`config.mk`:
```
export PLATFORM = asap7
export DESIGN_NAME = bits_to_bytes_stream
export DESIGN_NICKNAME = d
export VERILOG_FILES = /design/src/rtl/kyber_pkg.sv /design/src/rtl/btb_skid_buf.sv /design/src/rtl/bits_to_bytes_stream.sv
export SDC_FILE = /design/constraint.sdc
export NUM_CORES = 1
export LEC_CHECK = 0
export BUFFER_PORTS_ARGS = -buffer_cell BUFx2_ASAP7_75t_R
export CELL_PAD_IN_SITES_DETAIL_PLACEMENT = 1
export CELL_PAD_IN_SITES_GLOBAL_PLACEMENT = 1
export CORE_MARGIN = 1
export CORE_UTILIZATION = 54
export CORNER = WC
export CTS_BUF_LIST = BUFx8_ASAP7_75t_R
export DETAILED_ROUTE_END_ITERATION = 10
export PLACE_DENSITY = 0.95
export SLEW_MARGIN = 20
export SYNTH_ARGS = -nofsm -noshare
export SYNTH_HDL_FRONTEND = slang
export SYNTH_SLANG_ARGS = --single-unit
```
`constraint.sdc`:
```
# times in ps, capacitances in fF
create_clock -name clk -period 1028 [get_ports clk]
set_clock_uncertainty 20 [all_clocks]
set_input_delay 51.4 -clock clk [delete_from_list [all_inputs] [get_ports clk]]
set_output_delay 51.4 -clock clk [all_outputs]
set_load 1 [all_outputs]
```
`src/rtl/kyber_pkg.sv`:
```
// Shared types and constants for the Kyber byte/bit stream blocks.
// The entry struct carries a running frame XOR only when BTB_XOR_EN is defined.
package kyber_pkg;

  localparam int KYBER_N = 256;
  localparam int BYTE_W  = 8;

  typedef enum logic [1:0] {
    IDLE,
    PACK,
    DRAIN
  } btb_state_e;

  typedef struct packed {
`ifdef BTB_XOR_EN
    logic [BYTE_W-1:0] xsum;
`endif
    logic              last;
    logic [BYTE_W-1:0] data;
  } btb_entry_t;

endpackage

```
`src/rtl/btb_skid_buf.sv`:
```
// Two-entry registered valid/ready buffer of btb_entry_t.
// push_ready_o comes from the occupancy register only, so it never depends on pop_ready_i.
module btb_skid_buf
  import kyber_pkg::*;
(
  input  logic       clk,
  input  logic       rst,
  input  logic       push_valid_i,
  input  btb_entry_t push_entry_i,
  output logic       push_ready_o,
  output logic       pop_valid_o,
  input  logic       pop_ready_i,
  output btb_entry_t pop_entry_o
);

  btb_entry_t head_q, head_d;
  btb_entry_t tail_q, tail_d;
  logic [1:0] count_q, count_d;
  logic       push;
  logic       pop;

  assign push_ready_o = (count_q != 2'd2);
  assign pop_valid_o  = (count_q != 2'd0);
  assign pop_entry_o  = pop_valid_o ? head_q : '0;
  assign push         = push_valid_i && push_ready_o;
  assign pop          = pop_valid_o && pop_ready_i;

  // Next-state: head always holds the oldest entry; a push with a pop at one entry replaces the head.
  always_comb begin
    head_d  = head_q;
    tail_d  = tail_q;
    count_d = count_q;
    case (count_q)
      2'd0: begin
        if (push) begin
          head_d  = push_entry_i;
          count_d = 2'd1;
        end
      end
      2'd1: begin
        if (push && pop) begin
          head_d = push_entry_i;
        end else if (push) begin
          tail_d  = push_entry_i;
          count_d = 2'd2;
        end else if (pop) begin
          count_d = 2'd0;
        end
      end
      default: begin
        if (pop) begin
          head_d  = tail_q;
          count_d = 2'd1;
        end
      end
    endcase
  end

  // Storage registers, flushed by reset.
  always_ff @(posedge clk) begin
    if (rst) begin
      head_q  <= '0;
      tail_q  <= '0;
      count_q <= 2'd0;
    end else begin
      head_q  <= head_d;
      tail_q  <= tail_d;
      count_q <= count_d;
    end
  end

endmodule

```
`src/rtl/bits_to_bytes_stream.sv`:
```
// Streaming BitsToBytes packer: LSB-first bit beats in, framed bytes out via a 2-entry skid buffer.
// Optional feature macro BTB_XOR_EN adds the frame_xor port carrying the XOR of all frame bytes.
module bits_to_bytes_stream
  import kyber_pkg::*;
#(
  parameter int IN_W       = 1,
  parameter int BYTE_COUNT = KYBER_N
) (
  input  logic            clk,
  input  logic            rst,
  input  logic            in_valid,
  output logic            in_ready,
  input  logic [IN_W-1:0] in_bits,
  output logic            out_valid,
  input  logic            out_ready,
  output logic [7:0]      out_byte,
  output logic            out_last,
`ifdef BTB_XOR_EN
  output logic [7:0]      frame_xor,
`endif
  output logic            busy
);

  localparam int IDX_W = (BYTE_COUNT > 1) ? $clog2(BYTE_COUNT) : 1;

  if (!(IN_W == 1 || IN_W == 2 || IN_W == 4 || IN_W == 8)) begin : g_bad_in_w
    $error("bits_to_bytes_stream: IN_W must be 1, 2, 4 or 8");
  end
  if (BYTE_COUNT < 1) begin : g_bad_byte_count
    $error("bits_to_bytes_stream: BYTE_COUNT must be at least 1");
  end

  logic [BYTE_W-1:0] acc_q, acc_d;
  logic [2:0]        bit_cnt_q, bit_cnt_d;
  logic [IDX_W-1:0]  byte_idx_q, byte_idx_d;
  btb_state_e        state_q, state_d;
  logic              newbeat_q, newbeat_d;
  logic [1:0]        lasts_q, lasts_d;

  logic              skid_ready;
  logic              accept;
  logic              complete;
  logic              idx_is_last;
  logic              push_last;
  logic              pop_last;
  logic [3:0]        cnt_sum;
  logic [BYTE_W-1:0] in_ext;
  logic [BYTE_W-1:0] merged;
  btb_entry_t        push_entry;
  btb_entry_t        out_entry;

  assign in_ready    = skid_ready && !rst;
  assign accept      = in_valid && in_ready;
  assign cnt_sum     = {1'b0, bit_cnt_q} + 4'(IN_W);
  assign complete    = accept && (cnt_sum == 4'd8);
  assign idx_is_last = (byte_idx_q == IDX_W'(BYTE_COUNT - 1));
  assign push_last   = complete && idx_is_last;
  assign in_ext      = BYTE_W'(in_bits);
  assign merged      = acc_q | (in_ext << bit_cnt_q);
  assign pop_last    = out_valid && out_ready && out_last;
  assign out_byte    = out_entry.data;
  assign out_last    = out_entry.last;

`ifdef BTB_XOR_EN
  logic [BYTE_W-1:0] xor_run_q, xor_run_d;

  // Running XOR of bytes pushed so far in the frame; restarts once the last byte is pushed.
  always_comb begin
    xor_run_d = xor_run_q;
    if (complete) begin
      xor_run_d = push_last ? '0 : (xor_run_q ^ merged);
    end
  end

  // XOR accumulator register.
  always_ff @(posedge clk) begin
    if (rst) xor_run_q <= '0;
    else     xor_run_q <= xor_run_d;
  end

  assign push_entry = '{xsum: xor_run_q ^ merged, last: idx_is_last, data: merged};
  assign frame_xor  = (out_valid && out_entry.last) ? out_entry.xsum : 8'h00;
`else
  assign push_entry = '{last: idx_is_last, data: merged};
`endif

  btb_skid_buf u_skid (
    .clk          (clk),
    .rst          (rst),
    .push_valid_i (complete),
    .push_entry_i (push_entry),
    .push_ready_o (skid_ready),
    .pop_valid_o  (out_valid),
    .pop_ready_i  (out_ready),
    .pop_entry_o  (out_entry)
  );

  // Accumulator, bit position and byte index within the frame.
  always_comb begin
    acc_d      = acc_q;
    bit_cnt_d  = bit_cnt_q;
    byte_idx_d = byte_idx_q;
    if (accept) begin
      bit_cnt_d = cnt_sum[2:0];
      acc_d     = merged;
    end
    if (complete) begin
      acc_d      = '0;
      byte_idx_d = idx_is_last ? '0 : (byte_idx_q + IDX_W'(1));
    end
  end

  // Number of last-flagged bytes still waiting in the skid buffer.
  always_comb begin
    lasts_d = lasts_q;
    case ({push_last, pop_last})
      2'b10:   lasts_d = lasts_q + 2'd1;
      2'b01:   lasts_d = lasts_q - 2'd1;
      default: lasts_d = lasts_q;
    endcase
  end

  // Framing FSM next state: DRAIN waits for the out_last handshake, resuming PACK if the next frame began.
  always_comb begin
    state_d = state_q;
    case (state_q)
      IDLE: begin
        if (accept) state_d = push_last ? DRAIN : PACK;
      end
      PACK: begin
        if (push_last) state_d = DRAIN;
      end
      DRAIN: begin
        if (pop_last) begin
          if (lasts_q == 2'd2 || push_last) state_d = DRAIN;
          else if (newbeat_q || accept)     state_d = PACK;
          else                              state_d = IDLE;
        end
      end
      default: state_d = IDLE;
    endcase
  end

  // Remembers that next-frame bits were taken while the previous frame is still draining.
  always_comb begin
    newbeat_d = 1'b0;
    if (state_q == DRAIN && state_d == DRAIN) begin
      newbeat_d = newbeat_q;
      if (accept) newbeat_d = !push_last;
    end
  end

  // FSM output: a frame is in progress whenever the FSM is not idle.
  always_comb begin
    busy = (state_q != IDLE);
  end

  // State registers; reset discards any partial byte and aborts the frame.
  always_ff @(posedge clk) begin
    if (rst) begin
      acc_q      <= '0;
      bit_cnt_q  <= 3'd0;
      byte_idx_q <= '0;
      state_q    <= IDLE;
      newbeat_q  <= 1'b0;
      lasts_q    <= 2'd0;
    end else begin
      acc_q      <= acc_d;
      bit_cnt_q  <= bit_cnt_d;
      byte_idx_q <= byte_idx_d;
      state_q    <= state_d;
      newbeat_q  <= newbeat_d;
      lasts_q    <= lasts_d;
    end
  end

endmodule

```
; ---- After elaboration in Yosys (flattened, before gate mapping)
; Cells that the tools add are included.
[word_totals]
reg_bits = 44
input_bits = 5
out_inout_bits = 12
wordCells = 77
[op_classes]
n_addsub = 4
n_eq_ne = 14
shifts = 1
mux = 20
bitwise_logic = 3
n_reduce_logical = 24
[ops]
columns = op, n
row1 = two-way mux 9 bit, 4
row2 = two-way mux 2 bit, 10
row3 = one-hot mux 9 bit (2 select lines), 1
row4 = logical AND 1 bit, 9
row5 = adder 8 x 1 -> 8 bit (second input constant), 1
row6 = == test 2 bit (second input constant), 4
row7 = == test 8 bit (second input constant), 1
row8 = two-way mux 8 bit, 1
row9 = bitwise OR 8 bit, 1
row10 = one-hot mux 2 bit (2 select lines), 2
row11 = left shift 1 x 3 -> 8 bit, 1
row12 = == test 2 x 1 -> 1 bit (second input constant), 3
row13 = one-hot mux 2 bit (3 select lines), 1
row14 = AND reduction 3 bit, 2
row15 = nonzero test 2 bit, 3
row16 = adder 3 x 1 -> 4 bit (second input constant), 1
row17 = == test 4 bit (second input constant), 1
row18 = zero test 2 bit, 2
row19 = inequality test 2 x 1 -> 1 bit (second input constant), 2
row20 = inequality test 2 bit (second input constant), 2
row21 = AND reduction 4 bit, 1
row22 = OR reduction 2 bit, 2
row23 = inequality test 3 x 1 -> 1 bit (second input constant), 1
row24 = nonzero test 3 bit, 1
row25 = other kinds (6), 9

; ---- Depth between registers and ports, before layout
; Gate-level depths: netlist of the first run.
[logic_depth]
ltp_word = 13
depth_mapped = 9

; ---- Modules after synthesis
; From an unflattened synthesis of the first run, not the netlist that was laid out.
[unflattened]
cells_unflattened = 264
area_unflattened_um2 = 33.621
[by_module_without_submodules]
columns = module, instances, cells_per_inst, area_per_inst_um2, seq_area_each_um2
row1 = bits_to_bytes_stream, 1, 136, 17.438, 6.998
row2 = btb_skid_buf, 1, 128, 16.184, 5.832

; ---- Worst setup path before layout of the first run
; Ideal clock, no wire load.
[synth_timing]
path_kind = register to register
startpoint = register bit_cnt_q[2]
endpoint = register u_skid.tail_q[6] (netlist bit)
setup_ps = 26.8
arrival_time_ps = 383.6
path_slack_ps = 597.5
stages_incl_launch_ff = 9
path_buffers = 4
period_less_slack_ps = 430.5
cell_sequence = DFFHQNx1 -> OR3x1 -> BUFx6f -> OR3x1 -> BUFx6f -> BUFx12f -> NAND2x1 -> OA211x2 -> BUFx6f
[synth_between]
elab_chain_cells = 7
word_cells_on_any_way = 9
[synth_rtl]
columns = item, line
row1 = "start, declared", bits_to_bytes_stream.sv:34  ; logic [2:0] bit_cnt_q, bit_cnt_d;
row2 = "start signal, assigned", bits_to_bytes_stream.sv:169  ; bit_cnt_q <= bit_cnt_d;
row3 = adder 3 x 1 -> 4 bit, bits_to_bytes_stream.sv:54  ; assign cnt_sum = {1'b0, bit_cnt_q} + 4'(IN_W);
row4 = == test 4 bit, bits_to_bytes_stream.sv:55  ; assign complete = accept && (cnt_sum == 4'd8);
row5 = logical AND 1 bit, bits_to_bytes_stream.sv:55
row6 = logical AND 1 bit, btb_skid_buf.sv:25  ; assign push = push_valid_i && push_ready_o;
row7 = logical AND 1 bit, btb_skid_buf.sv:41  ; if (push && pop) begin
row8 = NOT 1 bit (no source line), -
row9 = AND reduction 3 bit (no source line), -
row10 = "end signal, assigned", btb_skid_buf.sv:67  ; tail_q <= tail_d;
row11 = "end, declared", btb_skid_buf.sv:17  ; btb_entry_t tail_q, tail_d;
; Parallel ways exist; a longest one is shown, timed or not.
; A chain may end at the register's enable or synchronous reset.

; ---- Worst setup path after layout of the first run
[layout_timing]
startpoint = register u_skid.count_q[1]
endpoint = register u_skid.tail_q[5] (netlist bit)
[layout_between]
elab_chain_cells = 8
word_cells_on_any_way = 11
[layout_rtl]
columns = item, line
row1 = "start, declared", btb_skid_buf.sv:18  ; logic [1:0] count_q, count_d;
row2 = "start signal, assigned", btb_skid_buf.sv:68  ; count_q <= count_d;
row3 = inequality test 2 bit, btb_skid_buf.sv:22  ; assign push_ready_o = (count_q != 2'd2);
row4 = logical AND 1 bit, bits_to_bytes_stream.sv:52  ; assign in_ready = skid_ready && !rst;
row5 = logical AND 1 bit, bits_to_bytes_stream.sv:53  ; assign accept = in_valid && in_ready;
row6 = logical AND 1 bit, bits_to_bytes_stream.sv:55
row7 = logical AND 1 bit, btb_skid_buf.sv:25
row8 = logical AND 1 bit, btb_skid_buf.sv:41
row9 = NOT 1 bit (no source line), -
row10 = AND reduction 3 bit (no source line) *, -
; Mark *: on every way between the ends. The rest lies on a longest branch, timed or not.

==> summary.txt, run 1 <==
Status
  – Outcome: complete, no violations

Floorplan
  – Initial Util: 55.7%
  – Core footprint: 62.2 um2
  – Die span in y: 10.0 um
  – Die area: 100 um2
  – I/O Pins: 17
  – Die X: 10.0 um
  – Num rows: 29

Detailed routing
  – DRT M2 WL: 234 um
  – WL M3: 277 um
  – Vias: 2228
  – Antenna viol nets, final: 0
  – Pre-antenna DRT Iters: 4
  – Drt wl/cell: 1.82 um
  – # DRC: 0
  – DR WL M4: 53 um
  – Via density: 7.05
  – Total Wirelength: 574 um
  – DR iter-0 viols: 65

Worst setup path
  – Worst Setup Start Kind: register
  – Critical path required time: 1070 ps
  – Crit end category: register
  – Setup CP Type: register to register
  – Worst Path Max Fanout: 18
  – Worst EP arrival: 616 ps

Flow run
  – Max-capacitance violation count: 0

CTS
  – Post-CTS Setup Inserts: 0
  – Clk buf depth: 2
  – Clk root buf: BUFx8
  – Worst-skew pair later-pin latency: 69 ps
  – Reg clk slew, reported paths: 25 ps
  – Depth of the CTS H-tree: 2
  – CTS resizes: 0
  – CTS Sinks: 44
  – Hold buffers post-CTS: 0
  – CTS tree: built
  – TritonCTS Buffers: 5

Layout
  – Nets: 262
  – Ratio of cells with drive above 1 in the final layout: 30.2%
  – Diodes inserted: 0
  – Synth-to-Final Area Change: 2.40%

Min path
  – Hold Path Class: input port to register

Global route
  – Largest net degree at the start of global routing: 26
  – Vias in the first global route: 2030
  – Total Routing Usage GR: 7.31%
  – First-pass GRT wire length: 944 um
  – Overflow after GRT: 0

STA
  – Max Clock Freq: 1740 MHz
  – Final hold vios: 0
  – Period utilisation layout: 55.8%
  – Final setup violation count: 0
  – Relative slew slack: 27.4%
  – Setup TNS after final layout: 0 ps
  – RSZ-0062 raised after global routing: no
  – Tmin final: 574 ps
  – Measured slew at the worst slew-check pin: 232 ps
  – Final Max Tran Viols: 0
  – Final WS setup: 454 ps

Synth
  – Synth Flop Type: DFFHQNx1
  – Syn_nets: 268
  – Synth top area share: 37.1%
  – Async S/R FF share, synth: 0%
  – Ys Warns: 1
  – Largest area contributor in the netlist: DFFHQNx1
  – Synth cell types: 28
  – Cell Area, Synth: 34.6 um2
  – Avg Inst Size Synth: 0.132 um2
  – Seq cells post-synth: 44
  – Top cells by area, synth: DFFHQNx1, OA211x2, OAI21x1, BUFx6f, NAND2x1
  – Cell count after synthesis: 263
  – Sequential area share after synthesis: 37.1%

Place
  – Post-Place Worst Slack: 460 ps
  – Hpwl dp: 415 um
  – Gpl congestion: 0.542
  – I/O Buffers: 16

Power
  – Static leakage: 0.464 uW
  – Power Total: 74.4 uW
  – Peak supply drop: 0.000593 V
  – Power per cell area: 2100 nW/um2
==> cell type report <==
cell class              instances  area [um2]
repair buffers                 16        1.17
inverters                      16       0.744
clock buffers                   6        1.05
flip-flops and latches         44        12.8
multi-input cells             174        17.8
fillers                       421        26.7
well taps                      58        1.69
clock inverters                 2       0.117
==> cell usage after synthesis (2+ instances only) <==
cell      count
BUFx2        15
OA21x2        8
OR3x1        13
OA211x2      21
INVx1        15
NOR2x1       19
AND3x1       10
OR4x1        13
OAI21x1      20
XOR2x2        2
AND2x2        5
DFFHQNx1     44
NAND2x1      19
BUFx6f       12
AO21x1       14
AOI21x1      10
OR2x2        12
==> worst max-delay path: stages, from the launching register on <==
cell and delay (ps):
DFFHQNx1 152, INVx4 56, AO211x2 102, OR3x1 131
NAND2x1 31, OA211x2 63
==> registers in the layout, indices dropped and copies added (netlist names) <==
| name | count |
|---|---|
| acc_q | 8 |
| bit_cnt_q | 3 |
| byte_idx_q | 8 |
| lasts_q | 2 |
| newbeat_q | 1 |
| state_q | 2 |
| u_skid.count_q | 2 |
| u_skid.head_q | 9 |
| u_skid.tail_q | 9 |
==> cell usage in the layout, fill, tap and decap left out, drive strengths merged <==
cell type,count
OA211,21
NOR2,20
NAND2,19
OA21,8
OR5,1
AOI21,10
OR4,14
AND3,10
AND2,5
AO31,1
AOI211,1
AO211,1
OAI21,20
XNOR2,1
XOR2,2
OR3,13
BUF,22
AOI221,1
AO21,14
INV,18
DFFHQN,44
OR2,12
==> power by group <==
| group | switching [uW] | internal (uW) |
|---|---|---|
| logic | 2.65 | 1.64 |
| registers | 0.314 | 40.2 |
| clock network | 13.2 | 15.9 |
==> stage by stage <==
stage / area [um2] / hold WS, ps / instances / utilization (%)
2_1_floorplan: 34.6 / 42.2 / 263 / -
6_report: 35.4 / 12.3 / 316 / 57.0
3_3_place_gp: 34.3 / 56.5 / 308 / 55.1
5_1_grt: 35.4 / 14.7 / 316 / 57.0
3_5_place_dp: 34.3 / 57.8 / 308 / 55.1
4_1_cts: 35.4 / 10.6 / 316 / 57.0
==> per-layer routing <==
metal  part of all wire, %  GRT usage (%)
M7                       0              0
M6                       0              0
M5                     1.2           1.67
M4                     9.2           2.55
M3                      48           14.4
M2                      41           16.8
==> cell families after synthesis <==
group           count (synthesis)  synth area share [%]
compound gates                 77                  25.5
xor+xnor                        3                  1.39
simple gates                   94                  24.6
buf+inv                        45                  11.4
flops                          44                  37.1
==> path summary, 6_finish.rpt <==
check	slack [ps]	cells after the start	endpoint	start
worst max register to register	454	5	u_skid.tail_q[5]	u_skid.count_q[1]
worst max-delay path	454	5	u_skid.tail_q[5]	u_skid.count_q[1]
worst min register to register	58	1	byte_idx_q[7]	byte_idx_q[7]
worst min-delay path	12	3	u_skid.count_q[1]	out_ready
Power figures use the tool's default switching activity.
==> run 2, diff against run 1 <==
CORE_UTILIZATION = 50   (was 54)
PLACE_DENSITY = 0.92   (was 0.95)
clock period = 540 ps   (was 1028 ps; I/O delays follow)
==> summary.txt, run 2 (same netlist as run 1, synthesis figures left out) <==
Status
  – Outcome: complete, no violations

Worst setup path
  – Worst-path cell chain: INVx4 -> AO211x2 -> OR3x1 -> NAND2x1 -> OA211x2
  – R2R setup slack: 38 ps
  – Worst EP arrival: 543 ps
  – Largest stage delay, worst path: 126 ps
  – R2r worst-path depth: 5
  – Slowest cell on crit path: OR3x1
  – Crit end category: register
  – Worst Path Max Fanout: 18
  – Setup CP Type: register to register
  – Worst Setup Start Kind: register
  – R2r endpoint: u_skid.tail_q[0]
  – Worst r2r src: u_skid.count_q[1]
  – Critical path required time: 581 ps

Power
  – Power per cell area: 3790 nW/um2
  – Static leakage: 0.466 uW
  – Peak supply drop: 0.00109 V

CTS
  – Clk buf depth: 2
  – Depth of the CTS H-tree: 2
  – CTS tree: built
  – Post-CTS Setup Inserts: 0
  – CTS Sinks: 44
  – Worst-skew pair later-pin latency: 68 ps
  – Clk root buf: BUFx8
  – TritonCTS Buffers: 5
  – Reg clk slew, reported paths: 26 ps

Layout
  – Non-filler cells, final: 322
  – Biggest regs: u_skid.head_q (9), u_skid.tail_q (9)
  – Ratio of cells with drive above 1 in the final layout: 30.9%
  – Commonest cells after routing, fill and taps aside: DFFHQNx1, OA211x2, BUFx2
  – Synth-to-Final Area Change: 3.07%
  – Diodes inserted: 0
  – Nets: 267
  – Commonest non-fill, non-tap cell in the layout: DFFHQNx1

Place
  – Post-Place Worst Slack: 42.4 ps
  – Gpl congestion: 0.529
  – Placed insts: 313
  – Hpwl dp: 411 um
  – I/O Buffers: 16

Global route
  – Overflow after GRT: 0
  – Vias in the first global route: 2130
  – Largest net degree at the start of global routing: 24
  – First-pass GRT wire length: 979 um
  – Total Routing Usage GR: 6.85%

Floorplan
  – Die span in y: 10.3 um
  – Num rows: 30
  – Initial Util: 51.7%
  – Die area: 107 um2
  – I/O Pins: 17
  – Die X: 10.3 um
  – Core footprint: 66.9 um2

STA
  – Setup TNS after final layout: 0 ps
  – Max Clock Freq: 1990 MHz
  – Final Max Tran Viols: 0
  – RSZ-0062 raised after global routing: no
  – Final WS setup: 37.8 ps
  – Final hold vios: 0
  – Fin Hold WS: 14.5 ps
  – Period utilisation layout: 93.0%
  – Tmin final: 502 ps
  – Measured slew at the worst slew-check pin: 211 ps
  – Relative slew slack: 34.0%
  – Final setup violation count: 0

Detailed routing
  – Total Wirelength: 568 um
  – Antenna viol nets, final: 0
  – DR iter-0 viols: 50
  – Drt wl/cell: 1.76 um
  – Pre-antenna DRT Iters: 4
  – Vias: 2170
  – # DRC: 0
  – Via density: 6.74

Min path
  – Hold path start: rst
  – Hold Path Class: input port to register
  – Hold Crit Depth: 4
  – Hold EP: byte_idx_q[7]

Flow run
  – Max-capacitance violation count: 0
[run 2: cell type report]
type	instances	area (um2)
clock buffer	5	0.875
clock inverter	2	0.102
fill	454	31.2
inverter	16	0.744
multi-input combinational	174	17.8
sequential	44	12.8
tap	60	1.75
timing repair buffer	21	1.53
[run 2: report_power, final]
group / switching [uW] / internal (uW)
clock: 23.7 / 25.3
combinational: 5.24 / 3.38
sequential: 0.616 / 76.6
[run 2: worst max-delay path by stage]
stage	start	end	slack, ps
floorplan	bit_cnt_q[2]	u_skid.tail_q[6]	110
global placement	u_skid.count_q[1]	u_skid.tail_q[4]	49
detailed placement	u_skid.count_q[1]	u_skid.tail_q[4]	42
CTS	u_skid.count_q[1]	u_skid.tail_q[0]	38
global route	u_skid.count_q[1]	u_skid.tail_q[0]	12
finish	u_skid.count_q[1]	u_skid.tail_q[0]	38
[run 2: critical path: cells and delay by family, from the launching register on]
| kind | cells | cell delay (ps) |
|---|---|---|
| compound gates | 2 | 159 |
| buf+inv | 1 | 41 |
| flops | 1 | 117 |
| simple gates | 2 | 156 |
[run 2: layer usage]
layer	part of all wire (%)	wire (um)	GRT usage [%]	vias up
M1	-	-	-	897
M2	43	246	16.1	1183
M3	49	279	13.6	77
M4	5.3	30	1.57	13
M5	1.9	11	1.83	0
M6	0	0	0	0
M7	0	0	0	-
[run 2: repair_timing]
item / in CTS / in global routing
hold endpoints to repair: 3 / 0
gates resized for setup: 0 / 0
hold buffers: 2 / 0
[run 2: stage by stage]
stage	utilization, %	power (uW)	instance area [um2]
floorplan	-	87.4	34.6
global placement	51.6	88.5	34.6
detailed placement	51.6	88.7	34.6
CTS	53.3	136	35.7
global route	53.3	139	35.7
finish	53.3	135	35.7
